--- src/rtl/nibble_serial_adder_pkg.sv ---
// Shared types and constants for the nibble-serial adder.
package nibble_serial_pkg;

    typedef enum logic [1:0] {
        IDLE = 2'd0,
        RUN  = 2'd1,
        DONE = 2'd2
    } state_t;

    // Width of one ripple slice; the datapath walks the operands in steps of this size.
    localparam int NIB_W = 4;

    // Index width needed to address every nibble of a width-bit operand.
    function automatic int nib_idx_w(input int width);
        return (width / NIB_W <= 1) ? 1 : $clog2(width / NIB_W);
    endfunction

endpackage

--- src/rtl/nibble_serial_adder_if.sv ---
// Operand (valid/ready) and result (valid/ready) channels of the nibble-serial adder.
interface nibble_serial_adder_if #(
    parameter int WIDTH = 16
);
    logic             in_valid;
    logic             in_ready;
    logic [WIDTH-1:0] a;
    logic [WIDTH-1:0] b;
    logic             cin;
    logic             out_valid;
    logic             out_ready;
    logic [WIDTH-1:0] sum;
    logic             cout;

    // Producer/consumer side.
    modport master (
        output in_valid, a, b, cin, out_ready,
        input  in_ready, out_valid, sum, cout
    );

    // Adder side.
    modport slave (
        input  in_valid, a, b, cin, out_ready,
        output in_ready, out_valid, sum, cout
    );
endinterface

--- src/rtl/nibble_serial_adder_add4.sv ---
// Combinational 4-bit ripple-carry slice built from four full-adder cells.
module nibble_add4 (
    input  logic [3:0] x,
    input  logic [3:0] y,
    input  logic       ci,
    output logic [3:0] s,
    output logic       co
);
    logic [4:0] c;

    assign c[0] = ci;

    for (genvar i = 0; i < 4; i++) begin : g_fa
        assign s[i]     = x[i] ^ y[i] ^ c[i];
        assign c[i + 1] = (x[i] & y[i]) | (c[i] & (x[i] ^ y[i]));
    end

    assign co = c[4];
endmodule

--- src/rtl/nibble_serial_adder.sv ---
// Multi-cycle adder: one shared 4-bit ripple slice processes one nibble per cycle,
// LSB first, with the carry held in a register between cycles.
module nibble_serial_adder
    import nibble_serial_pkg::*;
#(
    parameter int WIDTH = 16
) (
    input logic                 clk,
    input logic                 rst_n,
    nibble_serial_adder_if.slave bus
);
    localparam int NIB   = WIDTH / NIB_W;
    localparam int IDX_W = nib_idx_w(WIDTH);
    localparam logic [IDX_W-1:0] LAST_IDX = IDX_W'(NIB - 1);

    if ((WIDTH % NIB_W) != 0 || WIDTH < 8) begin : g_bad_width
        $error("nibble_serial_adder: WIDTH must be a multiple of 4 and at least 8");
    end

    state_t           state;
    logic [IDX_W-1:0] idx;
    logic             carry_q;
    logic [WIDTH-1:0] a_r;
    logic [WIDTH-1:0] b_r;
    logic [WIDTH-1:0] sum_q;
    logic             cout_q;
    logic             in_ready_q;
    logic             out_valid_q;

    logic [NIB_W-1:0] x_nib;
    logic [NIB_W-1:0] y_nib;
    logic [NIB_W-1:0] s_nib;
    logic             c_nib;
    logic             accept;

    // in_ready_q is only ever high in IDLE, so it alone qualifies the capture.
    assign accept = bus.in_valid && in_ready_q;

    // Select the current operand nibbles for the shared slice.
    assign x_nib = a_r[NIB_W*idx +: NIB_W];
    assign y_nib = b_r[NIB_W*idx +: NIB_W];

    nibble_add4 u_add4 (
        .x  (x_nib),
        .y  (y_nib),
        .ci (carry_q),
        .s  (s_nib),
        .co (c_nib)
    );

    // Operand capture on the accepting edge.
    // NOTE: pure datapath registers need no reset; every use is preceded by a capture.
    always_ff @(posedge clk) begin
        if (accept) begin
            a_r <= bus.a;
            b_r <= bus.b;
        end
    end

    // Control FSM with registered handshake outputs, carry, index and sum.
    // NOTE: state is written with non-blocking assignments so every register sees pre-edge values.
    always_ff @(posedge clk or negedge rst_n) begin
        if (!rst_n) begin
            state       <= IDLE;
            idx         <= '0;
            carry_q     <= 1'b0;
            sum_q       <= '0;
            cout_q      <= 1'b0;
            in_ready_q  <= 1'b0;
            out_valid_q <= 1'b0;
        end else begin
            case (state)
                IDLE: begin
                    in_ready_q <= 1'b1;
                    if (accept) begin
                        carry_q    <= bus.cin;
                        idx        <= '0;
                        sum_q      <= '0;
                        in_ready_q <= 1'b0;
                        state      <= RUN;
                    end
                end
                RUN: begin
                    sum_q[NIB_W*idx +: NIB_W] <= s_nib;
                    carry_q                   <= c_nib;
                    if (idx == LAST_IDX) begin
                        cout_q      <= c_nib;
                        out_valid_q <= 1'b1;
                        state       <= DONE;
                    end else begin
                        idx <= idx + 1'b1;
                    end
                end
                DONE: begin
                    if (bus.out_ready) begin
                        out_valid_q <= 1'b0;
                        in_ready_q  <= 1'b1;
                        state       <= IDLE;
                    end
                end
                default: begin
                    state <= IDLE;
                end
            endcase
        end
    end

    assign bus.in_ready  = in_ready_q;
    assign bus.out_valid = out_valid_q;
    assign bus.sum       = sum_q;
    assign bus.cout      = cout_q;

endmodule

--- src/flat_wrapper.sv ---
// flat-port wrapper written by rule: the top's interface ports become plain ports
module nibble_serial_adder_flat import nibble_serial_pkg::*;
#(
    parameter int WIDTH = 16
)
  (clk, rst_n, bus_in_valid, bus_a, bus_b, bus_cin, bus_out_ready, bus_in_ready, bus_out_valid, bus_sum, bus_cout);
  nibble_serial_adder_if #(.WIDTH(WIDTH)) bus_i ();
  input logic clk;
  input logic rst_n;
  input wire logic [$bits(bus_i.in_valid)-1:0] bus_in_valid;
  input wire logic [$bits(bus_i.a)-1:0] bus_a;
  input wire logic [$bits(bus_i.b)-1:0] bus_b;
  input wire logic [$bits(bus_i.cin)-1:0] bus_cin;
  input wire logic [$bits(bus_i.out_ready)-1:0] bus_out_ready;
  output wire logic [$bits(bus_i.in_ready)-1:0] bus_in_ready;
  output wire logic [$bits(bus_i.out_valid)-1:0] bus_out_valid;
  output wire logic [$bits(bus_i.sum)-1:0] bus_sum;
  output wire logic [$bits(bus_i.cout)-1:0] bus_cout;
  assign bus_i.in_valid = bus_in_valid;
  assign bus_i.a = bus_a;
  assign bus_i.b = bus_b;
  assign bus_i.cin = bus_cin;
  assign bus_i.out_ready = bus_out_ready;
  assign bus_in_ready = bus_i.in_ready;
  assign bus_out_valid = bus_i.out_valid;
  assign bus_sum = bus_i.sum;
  assign bus_cout = bus_i.cout;
  nibble_serial_adder #(.WIDTH(WIDTH)) u_core (.clk(clk), .rst_n(rst_n), .bus(bus_i));
endmodule
--- config.mk ---
export PLATFORM = ihp-sg13g2
export DESIGN_NAME = nibble_serial_adder_flat
export DESIGN_NICKNAME = d
export VERILOG_FILES = /design/src/rtl/nibble_serial_adder_pkg.sv /design/src/rtl/nibble_serial_adder_if.sv /design/src/rtl/nibble_serial_adder_add4.sv /design/src/rtl/nibble_serial_adder.sv /design/src/flat_wrapper.sv
export SDC_FILE = /design/constraint.sdc
export NUM_CORES = 1
export LEC_CHECK = 0
export BUFFER_PORTS_ARGS = -buffer_cell sg13g2_buf_1
export CAP_MARGIN = 15
export CORE_UTILIZATION = 60
export CTS_CLUSTER_SIZE = 4
export DETAILED_ROUTE_END_ITERATION = 12
export GPL_ROUTABILITY_DRIVEN = 0
export PLACE_DENSITY = 0.95
export SETUP_SLACK_MARGIN = 0.4
export SLEW_MARGIN = 20
export SYNTH_ARGS = -nofsm -noshare
export SYNTH_HDL_FRONTEND = slang
export SYNTH_SLANG_ARGS = --single-unit
--- constraint.sdc ---
create_clock -name clk -period 4 [get_ports clk]
set_clock_uncertainty 0.2 [all_clocks]
set_input_delay 0.4 -clock clk [delete_from_list [all_inputs] [get_ports clk]]
set_output_delay 0.4 -clock clk [all_outputs]
set_load 0.02 [all_outputs]
**Word-level counts from Yosys, hierarchy flattened**

Index checks and enable logic that the tools add are counted.

- Bits in registers: 56
- Word-level logic and storage cells: 71

- Shifts and indexed selects: 4
- Bitwise operators: 20
- Multiplexer cells: 18
- Add/sub/neg operators: 2
- Equality and inequality tests: 7
- Reductions and logical operators: 11

Operator list:

| operator | number |
|---|---|
| $neg 4->34 | 1 |
| $shift 4x34->16 const A | 1 |
| $shiftx 4x34->16 | 1 |
| $pmux 16 s2 | 1 |
| $shiftx 16x5->4 | 2 |
| $bwmux 16 | 1 |
| $mux 16 | 1 |
| $mux 2 | 5 |
| $reduce_and 3->1 | 3 |
| $and 1x1->1 | 8 |
| $xor 1x1->1 | 8 |
| $pmux 1 s2 | 3 |
| $pmux 2 s3 | 1 |
| $reduce_and 2->1 | 3 |
| $reduce_bool 2->1 | 3 |
| $mux 1 | 5 |
| $eq 2x2->1 const B | 2 |
| $ne 2x1->1 const B | 2 |
| $ne 2x2->1 const B | 2 |
| $or 1x1->1 | 4 |
| $pmux 2 s2 | 1 |
| $add 2x1->2 const B | 1 |
| $eq 2x1->1 const B | 1 |
| $logic_not 2->1 | 1 |
| $logic_and 1x1->1 | 1 |

**Depth between registers and ports, before layout**

Gate-level depths: netlist of run 1.

- Word-level depth: 12
- Gate-level depth with buffers: 8

**Modules after synthesis**

From an unflattened synthesis of run 1, not the netlist that was laid out.

- Cell total of the unflattened synthesis: 206
- Area, all modules: 4904.2 um^2

Modules (own cells, without submodules):

| module | cells each | seq. area each (um^2) | times used | area each (um^2) |
|---|---|---|---|---|
| nibble_serial_adder | 184 | 2743.4 | 1 | 4662.9 |
| nibble_add4 | 22 | 0.0 | 1 | 241.3 |

**Least setup slack after synthesis of run 1**

No wires, ideal clock.

- Kind: reg2reg
- Start point: register u_core.idx[0]
- End point: register u_core.sum_q[3], in the netlist u_core.bus.sum[3]
- Arrival time: 1168 ps
- Required time: 3678 ps
- Library setup time: 122 ps
- Period minus slack after synthesis: 1490 ps
- Slack: 2510 ps
- Cell stages (with the launch flop): 8
- Path through: dfrbpq_1 > buf_16 > mux4_1 > o21ai_1 > a221oi_1 > buf_4 > or4_1 > nand4_1

- Word-level cells in the longest chain between the ends: 12
- Elaborated cells between the ends (all ways): 24
- Those cells by class: add/sub: 1; shift: 4; mux: 2; bitwise: 17

Ends and longest elaborated chain:

| what | line | source |
|---|---|---|
| start, declared | nibble_serial_adder.sv:21 | `logic [IDX_W-1:0] idx;` |
| start signal, assigned | nibble_serial_adder.sv:91 | `idx <= idx + 1'b1;` |
| $shiftx 16x5->4, on equally long branches | nibble_serial_adder.sv:40, nibble_serial_adder.sv:41 |  |
| $xor 1x1->1 | nibble_serial_adder_add4.sv:14, nibble_serial_adder_add4.sv:15 |  |
| $and 1x1->1 | nibble_serial_adder_add4.sv:15 | `assign c[i + 1] = (x[i] & y[i]) \| (c[i] & (x[i] ^ y[i]));` |
| $or 1x1->1 | nibble_serial_adder_add4.sv:15 |  |
| $and 1x1->1 | nibble_serial_adder_add4.sv:15 |  |
| $or 1x1->1 | nibble_serial_adder_add4.sv:15 |  |
| $and 1x1->1 | nibble_serial_adder_add4.sv:15 |  |
| $or 1x1->1 | nibble_serial_adder_add4.sv:15 |  |
| $xor 1x1->1 | nibble_serial_adder_add4.sv:14 | `assign s[i] = x[i] ^ y[i] ^ c[i];` |
| $shiftx 4x34->16 | nibble_serial_adder.sv:84 | `sum_q[NIB_W*idx +: NIB_W] <= s_nib;` |
| $bwmux 16 * | nibble_serial_adder.sv:84 |  |
| $pmux 16 s2 * | nibble_serial_adder.sv:72 | `case (state)` |
| end signal, assigned by index | nibble_serial_adder.sv:84 |  |
| end, declared | nibble_serial_adder.sv:25 | `logic [WIDTH-1:0] sum_q;` |

Mark *: on every way between the ends. The rest lies on a longest branch, timed or not.
A chain may end at the register's enable or synchronous reset.

**Final worst setup path of run 1**

Same ends and word-level chain as after synthesis.

==> impl_metrics.ini, run 1 <==
[worst_setup_path]
critPathTopFamily = buffers and inverters
worstSetupPathType = register to register
crit_cells = 7
regToRegSetupSlack_ns = 1.99
worstSetupStartpoint = u_core.idx[0]$_DFFE_PN0P_
cp-endpoint = u_core.bus.sum[3]$_DFFE_PN0P_
path_cells = buf_1, mux4_1, o21ai_1, a221oi_1, buf_1, or4_1, nand4_1
worstPathRequired_ns = 3.91
critPathCaptureType = register
cp_num_buf_inv = 2
r2r-end = u_core.bus.sum[3]$_DFFE_PN0P_
crit_slowest_cell = mux4_1
critPathMaxStageDelay_ns = 0.35
crit_top_cell = buf_1
cp.arrival_ns = 1.92
timing.rr.start = u_core.idx[0]$_DFFE_PN0P_
r2r.worst_path.cells = 7
cp_max_fo = 8
critPathLaunchType = register

[sta]
min_period_ns = 2.01
timing_hold_violations_final = 0
finalCritPeriodShare = 0.504
final.setup.worst_slack_ns = 1.99
rsz0062_at_grt = no
timing.fmax_ghz = 0.496
setup_viol = 0
drv_fanout = 0
relSlewSlack = 0.871
tns_ns = 0
tightest_slew_ns = 0.324
report.final.slew_viol_count = 0

[pwr]
leakage_nw = 174
cellPowerDensity_nw_per_um2 = 387
vdd_ir_drop_max_mv = 6.84

[placed_design]
pre_cts_ws_ns = 1.99
numPortBuffers = 55
hpwl_mm = 6.83

[synth]
yosys_warnings = 1
synth-seq-area-share = 0.547
syn_area_sq_um = 5020
netlist_instances = 232
ys_seq_elements = 56
syn_avg_cell_area_sq_um = 21.6
ys_types = 29

[cells_and_area]
drive_above_1_share = 0.0302
fill_cells = 337
final_net_count = 370
n_antenna_cell = 0
seqCellArea_sq_um = 2740
syn2layout_area_growth_pct = 12.8
multi_input_area_sq_um = 1960

[routing]
vias_per_cell = 5.89
wirelength_mm = 8.19
vias = 1951
drt-metal2-wl_mm = 4.34
ant_nets = 0
drc = 0
metal3_wirelength_mm = 3.49
metal4_length_microns = 352
drtPass1Iterations = 4
drt_iter0_drc = 123
wl_per_cell_microns = 24.8

[global_route]
grt_pass1_wl_mm = 13.4
gr-total-overflow = 0
grt_start_max_net_pins = 9
grt_antenna_before_repair = 0
grt_pass1_vias = 2046
grtUsageTotal = 0.0764

[clocking]
tritoncts = done
clk_pin_slew_ns = 0.05
clock_tree.buffer_depth = 2
root_buffer = buf_4
cts.sinks = 56
htree_levels = 3
numCtsBuffers = 9
clkLatencyLatePin_ns = 0.23
cts_hold_buf = 0
cts_setup_buffers = 0
cts-resized-gates = 0

[floorplan]
dieHeight_microns = 126
die_x_microns = 126
taps = 0
io-pin-count = 56
core_area_sq_um = 7890
start_util = 0.636
fp.dieArea_sq_um = 16000
num_rows = 23

[outcome]
status = finished, final reports clean

[hold_path]
hold_path.class = register to register
min_from = u_core.bus.sum[2]$_DFFE_PN0P_

[flow_run]
drv_cap = 0
## cell usage in the layout (no fill, tap or decap), drive strengths merged
cell type   n
buf        83
and3        3
nand2      13
o21ai      19
tiehi      32
and2        2
dfrbpq     56
a221oi      1
xor2        3
or3         1
nor2b       1
mux2       33
inv        11
nor3        9
nor4        4
xnor2       5
a21oi       7
nand4       3
mux4        8
nand2b      2
nand3b      1
or4         3
nand3      16
a22oi       5
and4        1
nor2        9
## worst reg2reg max path: stages, from the launching register on
cell	delay [ns]
dfrbpq_1	0.22
buf_1	0.30
mux4_1	0.36
o21ai_1	0.21
a221oi_1	0.17
buf_1	0.17
or4_1	0.22
nand4_1	0.05
## kinds of logic after synthesis
kind of cell	Yosys count	share of synthesized area
other	1	0.00145
XOR/XNOR	8	0.0231
flip-flops	56	0.547
multiplexers	41	0.180
AO/OA/AOI/OAI	32	0.0607
AND/OR/NAND/NOR	68	0.126
buffers and inverters	26	0.0618
## worst min path at each step
stage | end | depth (start not counted)
2_1_floorplan | u_core.b_r[7]$_DFFE_PP_ | 1
3_3_place_gp | u_core.bus.sum[6]$_DFFE_PN0P_ | 2
3_5_place_dp | u_core.bus.sum[2]$_DFFE_PN0P_ | 2
4_1_cts | u_core.bus.sum[2]$_DFFE_PN0P_ | 2
5_1_grt | u_core.bus.sum[1]$_DFFE_PN0P_ | 2
6_report | u_core.bus.sum[2]$_DFFE_PN0P_ | 2
## routing by layer
metal	track usage	vias to the layer above	share of wire
Metal5	0	-	0.00049
Metal1	-	1059	-
Metal4	0	2	0.043
Metal3	0.111	60	0.43
Metal2	0.206	830	0.53
## cells in the mapped netlist
cell type	n	area, sq um
dfrbpq_1	56	2740
mux2_1	33	599
o21ai_1	19	172
nand3_1	16	145
nand2_1	13	94.3
inv_1	11	59.9
nor2_1	9	65.3
nor3_1	9	81.6
mux4_1	8	305
a21oi_1	7	63.5
buf_1	6	43.5
a22oi_1	5	54.2
buf_8	5	118
xnor2_1	5	72.6
nor4_1	4	43.5
and3_1	3	38.1
buf_4	3	43.5
nand4_1	3	32.7
or4_1	3	43.5
xor2_1	3	43.5
and2_1	2	18.1
nand2b_1	2	18.1
a221oi_1	1	14.5
and4_1	1	14.5
buf_16	1	45.4
nand3b_1	1	12.7
nor2b_2	1	12.7
or3_1	1	12.7
tiehi	1	7.26
## flip-flops by register name, indices dropped and copies added, names as in the netlist, 2 cells and up
signal	count
u_core.a_r	16
u_core.b_r	16
u_core.bus.sum	16
u_core.idx	2
u_core.state	2
## per-stage QoR
stage | area [sq um] | utilization | cells | power, mW | hold WS [ns]
finish | 5660 | 0.718 | 331 | 2.19 | 0.0872
global route | 5660 | 0.718 | 331 | 2.33 | 0.113
CTS | 5660 | 0.718 | 331 | 2.20 | 0.0926
detailed placement | 5530 | 0.701 | 322 | 2.01 | 0.0799
global placement | 5530 | 0.701 | 322 | 1.96 | 0.0690
floorplan | 5240 | - | 263 | 1.87 | 0.0988
## layout make-up
cell class                 count  area share
timing repair buffer          74      0.0949
tie                           32      0.0410
inverter                      11      0.0106
sequential                    56       0.485
clock buffer                   9      0.0231
multi-input combinational    149       0.346
## report_power, final
group | switching (mW) | internal (mW)
Combinational | 0.488 | 0.370
Clock | 0.107 | 0.0829
Sequential | 0.0892 | 1.05
Total | 0.684 | 1.50
Power figures use the tool's default switching activity.
==> run 2, diff against run 1 <==
- CORE_UTILIZATION: 60 -> 50
- PLACE_DENSITY: 0.95 -> 0.89
- clock period: 4 -> 1.85 ns (I/O delays scaled with it)
==> impl_metrics.ini, run 2 (same netlist as run 1, synthesis figures left out) <==
[placed_design]
hpwl_mm = 6.98
placed_cell_area_sq_um = 5560
dpl.cell_count = 326
numPortBuffers = 55
pre_cts_ws_ns = 0.195

[hold_path]
hold_path.class = input pin to register
whs_path_depth = 4
whs_endpoint = u_core.bus.in_ready$_DFFE_PN0P_
min_from = bus_in_valid

[pwr]
vdd_ir_drop_max_mv = 8.22
power.total_mw = 5.30
p_switching_mw = 1.70
switching_share = 0.320
internal-power_mw = 3.60
leakage_nw = 254
p_comb_frac = 0.438
cellPowerDensity_nw_per_um2 = 809
p_clk_frac = 0.090
pwr-share-seq = 0.471

[sta]
final.setup.worst_slack_ns = 0.301
timing_hold_violations_final = 0
drv_fanout = 0
rsz0062_at_grt = yes
report.final.slew_viol_count = 0
timing.fmax_ghz = 0.645
tightest_slew_ns = 0.258
holdWs_ns = 0.0379
finalCritPeriodShare = 0.838
tns_ns = 0
relSlewSlack = 0.897
setup_viol = 0
min_period_ns = 1.55

[worst_setup_path]
cp_num_buf_inv = 2
critPathMaxStageDelay_ns = 0.28
worstSetupStartpoint = u_core.idx[0]$_DFFE_PN0P_
worstSetupPathType = register to register
r2r-end = u_core.bus.cout$_DFFE_PN0P_
r2r.worst_path.cells = 7
crit_slowest_cell = mux4_1
critPathLaunchType = register
path_cells = buf_2, mux4_1, nor2_2, a221oi_1, buf_2, nor4_1, nor3_1
cp.arrival_ns = 1.48
cp_max_fo = 6
timing.rr.start = u_core.idx[0]$_DFFE_PN0P_
critPathCaptureType = register
worstPathRequired_ns = 1.78
crit_top_cell = buf_2
regToRegSetupSlack_ns = 0.30
critPathTopFamily = simple AND/OR/NAND/NOR gates

[cells_and_area]
syn2layout_area_growth_pct = 30.4
final_cell_mix = buf_1, dfrbpq_1, dlygate4sd3_1, mux2_1, tiehi
final_area_sq_um = 6540
fin_util = 0.667
final_common_cell = buf_1
multi_input_area_sq_um = 2020
fill_cells = 440
final_cells = 393
n_antenna_cell = 0
drive_above_1_share = 0.0992
final_net_count = 425
seqCellArea_sq_um = 2750

[outcome]
status = finished, final reports clean

[floorplan]
num_rows = 26
core_area_sq_um = 9810
dieHeight_microns = 135
fp.dieArea_sq_um = 18300
taps = 0
start_util = 0.511
io-pin-count = 56
die_x_microns = 135

[global_route]
grt_pass1_vias = 2286
gr-total-overflow = 0
grt_pass1_wl_mm = 15.3
grtUsageTotal = 0.0768
grt_antenna_before_repair = 0
grt_start_max_net_pins = 9

[clocking]
clkLatencyLatePin_ns = 0.24
cts.sinks = 56
numCtsBuffers = 9
clk_pin_slew_ns = 0.06
root_buffer = buf_4
clock_tree.buffer_depth = 2
tritoncts = done
htree_levels = 3

[routing]
wirelength_mm = 9.94
wl_per_cell_microns = 25.3
vias_per_cell = 5.69
drt_iter0_drc = 167
drc = 0
ant_nets = 0
vias = 2237
drtPass1Iterations = 4

[flow_run]
drv_cap = 0
-- run 2: cell count changes in the layout (fill, tap and decap cells not counted), sizes merged --
| cell | previous run | this run |
|---|---|---|
| dlygate4sd3 | 0 | 34 |
| buf | 83 | 111 |
-- run 2: final cells by class --
type | count | share of cell area
tie cells | 32 | 0.0355
repair buffers | 129 | 0.199
flip-flops and latches | 56 | 0.420
inverters | 11 | 0.00943
clock buffers | 16 | 0.0277
multi-input cells | 149 | 0.309
-- run 2: power by group through the flow --
stage	clock network [mW]	logic [mW]	registers, mW
finish	0.479	2.32	2.50
global route	0.537	2.53	2.54
CTS	0.490	2.20	2.50
detailed placement	0	1.87	2.53
global placement	0	1.78	2.51
floorplan	0	1.55	2.50
-- run 2: what timing repair did --
item | CTS | global route
hold buffers | 34 | 0
setup endpoints to repair | 35 | 32
resized for setup | 17 | 5
setup buffers | 14 | 3
gates cloned | 0 | 0
pin swaps | 20 | 7
hold endpoints to repair | 35 | 0
-- run 2: worst max-delay path by stage --
stage	end	slack, ns	cells after the start
after detailed placement	u_core.bus.sum[11]$_DFFE_PN0P_	0.19	7
after global placement	u_core.bus.sum[15]$_DFFE_PN0P_	0.27	6
after floorplan	u_core.bus.sum[15]$_DFFE_PN0P_	0.40	7
final	u_core.bus.cout$_DFFE_PN0P_	0.30	7
after global routing	u_core.bus.cout$_DFFE_PN0P_	0.22	7
after CTS	u_core.bus.sum[15]$_DFFE_PN0P_	0.33	8
-- run 2: worst reg2reg max path: stages, from the launching register on --
cell,delay (ns)
dfrbpq_2,0.26
buf_2,0.12
mux4_1,0.28
nor2_2,0.13
a221oi_1,0.09
buf_2,0.14
nor4_1,0.17
nor3_1,0.06
-- run 2: routing by layer --
layer	vias to the layer above	track usage	wire length, microns
Metal5	-	0	0
Metal4	0	0	342
Metal3	74	0.107	3970
Metal2	990	0.212	5640
Metal1	1173	-	-
==> run 3, diff against run 2 <==
- clock period: 1.85 -> 1.3 ns (I/O delays scaled with it)
==> impl_metrics.ini, run 3 (same netlist as run 1, synthesis figures left out) <==
[sta]
rsz0062_at_grt = yes
relSlewSlack = 0.898
setup_viol = 18
timing_hold_violations_final = 0
timing.fmax_ghz = 0.646
tightest_slew_ns = 0.255
min_period_ns = 1.55
final.setup.worst_slack_ns = -0.247
drv_fanout = 0
finalCritPeriodShare = 1.19
report.final.slew_viol_count = 0

[placed_design]
hpwl_mm = 7.29
dpl.cell_count = 371
numPortBuffers = 55
pre_cts_ws_ns = -0.218

[worst_setup_path]
cp.arrival_ns = 1.46
crit_slowest_cell = mux4_1
critPathCaptureType = register
worstPathRequired_ns = 1.21
critPathLaunchType = register
critPathTopFamily = multiplexers
worstSetupPathType = register to register
cp_num_buf_inv = 1
cp_max_fo = 7
path_cells = mux4_1, o21ai_1, a221oi_1, buf_2, nor4_2, nor3_2
critPathMaxStageDelay_ns = 0.28

[outcome]
violations = setup timing
status = finished with violations

[routing]
wirelength_mm = 10.5
drc = 0
vias_per_cell = 5.53
vias = 2377
wl_per_cell_microns = 24.4
drtPass1Iterations = 4
drt_iter0_drc = 126
ant_nets = 0

[global_route]
grtUsageTotal = 0.0817
gr-total-overflow = 0
use_metal3 = 0.111
grt_start_max_net_pins = 9
use_metal2 = 0.229
grt_antenna_before_repair = 0
grt_pass1_vias = 2451
grt_util_metal4 = 0.00103
busiest_layer = Metal2
grt_pass1_wl_mm = 16.5

[hold_path]
hold_path.class = input pin to register

[clocking]
root_buffer = buf_4
tritoncts = done
cts.sinks = 56
clock_tree.buffer_depth = 2
clkLatencyLatePin_ns = 0.23
htree_levels = 3
numCtsBuffers = 9
clk_pin_slew_ns = 0.05

[floorplan]
core_area_sq_um = 9810
die_x_microns = 135
taps = 0
dieHeight_microns = 135
num_rows = 26
io-pin-count = 56
start_util = 0.511
fp.dieArea_sq_um = 18300

[pwr]
power.total_mw = 8.39
p_clk_frac = 0.076
vdd_ir_drop_max_mv = 11.0
p_comb_frac = 0.492
cellPowerDensity_nw_per_um2 = 1120
leakage_nw = 222
switching_share = 0.307
internal-power_mw = 5.81
p_switching_mw = 2.58
pwr-share-seq = 0.432

[cells_and_area]
drive_above_1_share = 0.212
final_net_count = 464
n_antenna_cell = 0
syn2layout_area_growth_pct = 49.0
final_cell_mix = buf_1, dlygate4sd3_1, dfrbpq_1, mux2_1, tiehi
fin_util = 0.762
final_cells = 430
final_common_cell = buf_1

[flow_run]
drv_cap = 0
## run 3: cell count changes in the layout (fill, tap and decap cells not counted), moves of 2 or more
cell      before  now
dfrbpq_2       2   22
buf_8          1   20
buf_1         85   94
nor3_1         7    5
dfrbpq_1      54   34
nor3_2         2    4
inv_4          0    2
buf_16         0    7
## run 3: what timing repair did
item / 4_1_cts / 5_1_grt
endpoints found under the hold margin: 38 / 0
pin swaps: 9 / 14
hold buffers: 35 / 0
setup buffers: 7 / 3
setup endpoints to repair: 65 / 75
gates resized for setup: 46 / 54
## run 3: final cells by class
type | count | area (sq um)
Inverter | 11 | 70.8
Sequential cell | 56 | 2780
Tie cell | 32 | 232
Fill cell | 379 | 2330
Timing Repair Buffer | 168 | 2180
Clock buffer | 14 | 167
Multi-Input combinational cell | 149 | 2050
## run 3: power by group through the flow
stage | Combinational [mW] | Clock (mW) | Sequential, mW
4_1_cts | 3.62 | 0.664 | 3.55
6_report | 4.13 | 0.641 | 3.62
5_1_grt | 4.43 | 0.740 | 3.68
3_3_place_gp | 2.95 | 0 | 3.56
3_5_place_dp | 3.06 | 0 | 3.58
2_1_floorplan | 2.34 | 0 | 3.57
## run 3: metal layers
metal | up-vias | routed length (microns)
Metal5 | - | 27
Metal4 | 3 | 385
Metal3 | 81 | 3960
Metal2 | 1042 | 6110
Metal1 | 1251 | -
## run 3: through the flow
stage	hold WS, ns	instance area (sq um)	setup TNS [ns]
floorplan	0.0114	5420	-1.01
global placement	0.0738	5950	-2.16
detailed placement	0.0781	5950	-2.93
CTS	0.0411	7060	-2.89
global route	0.0659	7480	-4.66
finish	0.0788	7480	-3.34
## run 3: worst paths after layout
path / startpoint / endpoint / slack (ns) / cells past startpoint
worst max-delay path: u_core.idx[0]$_DFFE_PN0P_ / u_core.bus.cout$_DFFE_PN0P_ / -0.25 / 6
worst min-delay path: bus_cin / u_core.carry_q$_DFFE_PN0P_ / 0.08 / 5
worst max register to register: u_core.idx[0]$_DFFE_PN0P_ / u_core.bus.cout$_DFFE_PN0P_ / -0.25 / 6
worst min register to register: u_core.bus.sum[1]$_DFFE_PN0P_ / u_core.bus.sum[1]$_DFFE_PN0P_ / 0.10 / 2
max in group asynchronous: rst_n / u_core.bus.out_valid$_DFFE_PN0P_ / 0.53 / 2
min in group asynchronous: rst_n / u_core.bus.sum[8]$_DFFE_PN0P_ / 0.14 / 2
## run 3: worst min-delay path: stages
cell and delay (ns):
buf_1 0.05, nor3_1 0.11, o21ai_1 0.08, nand3_1 0.05, nor3_2 0.04
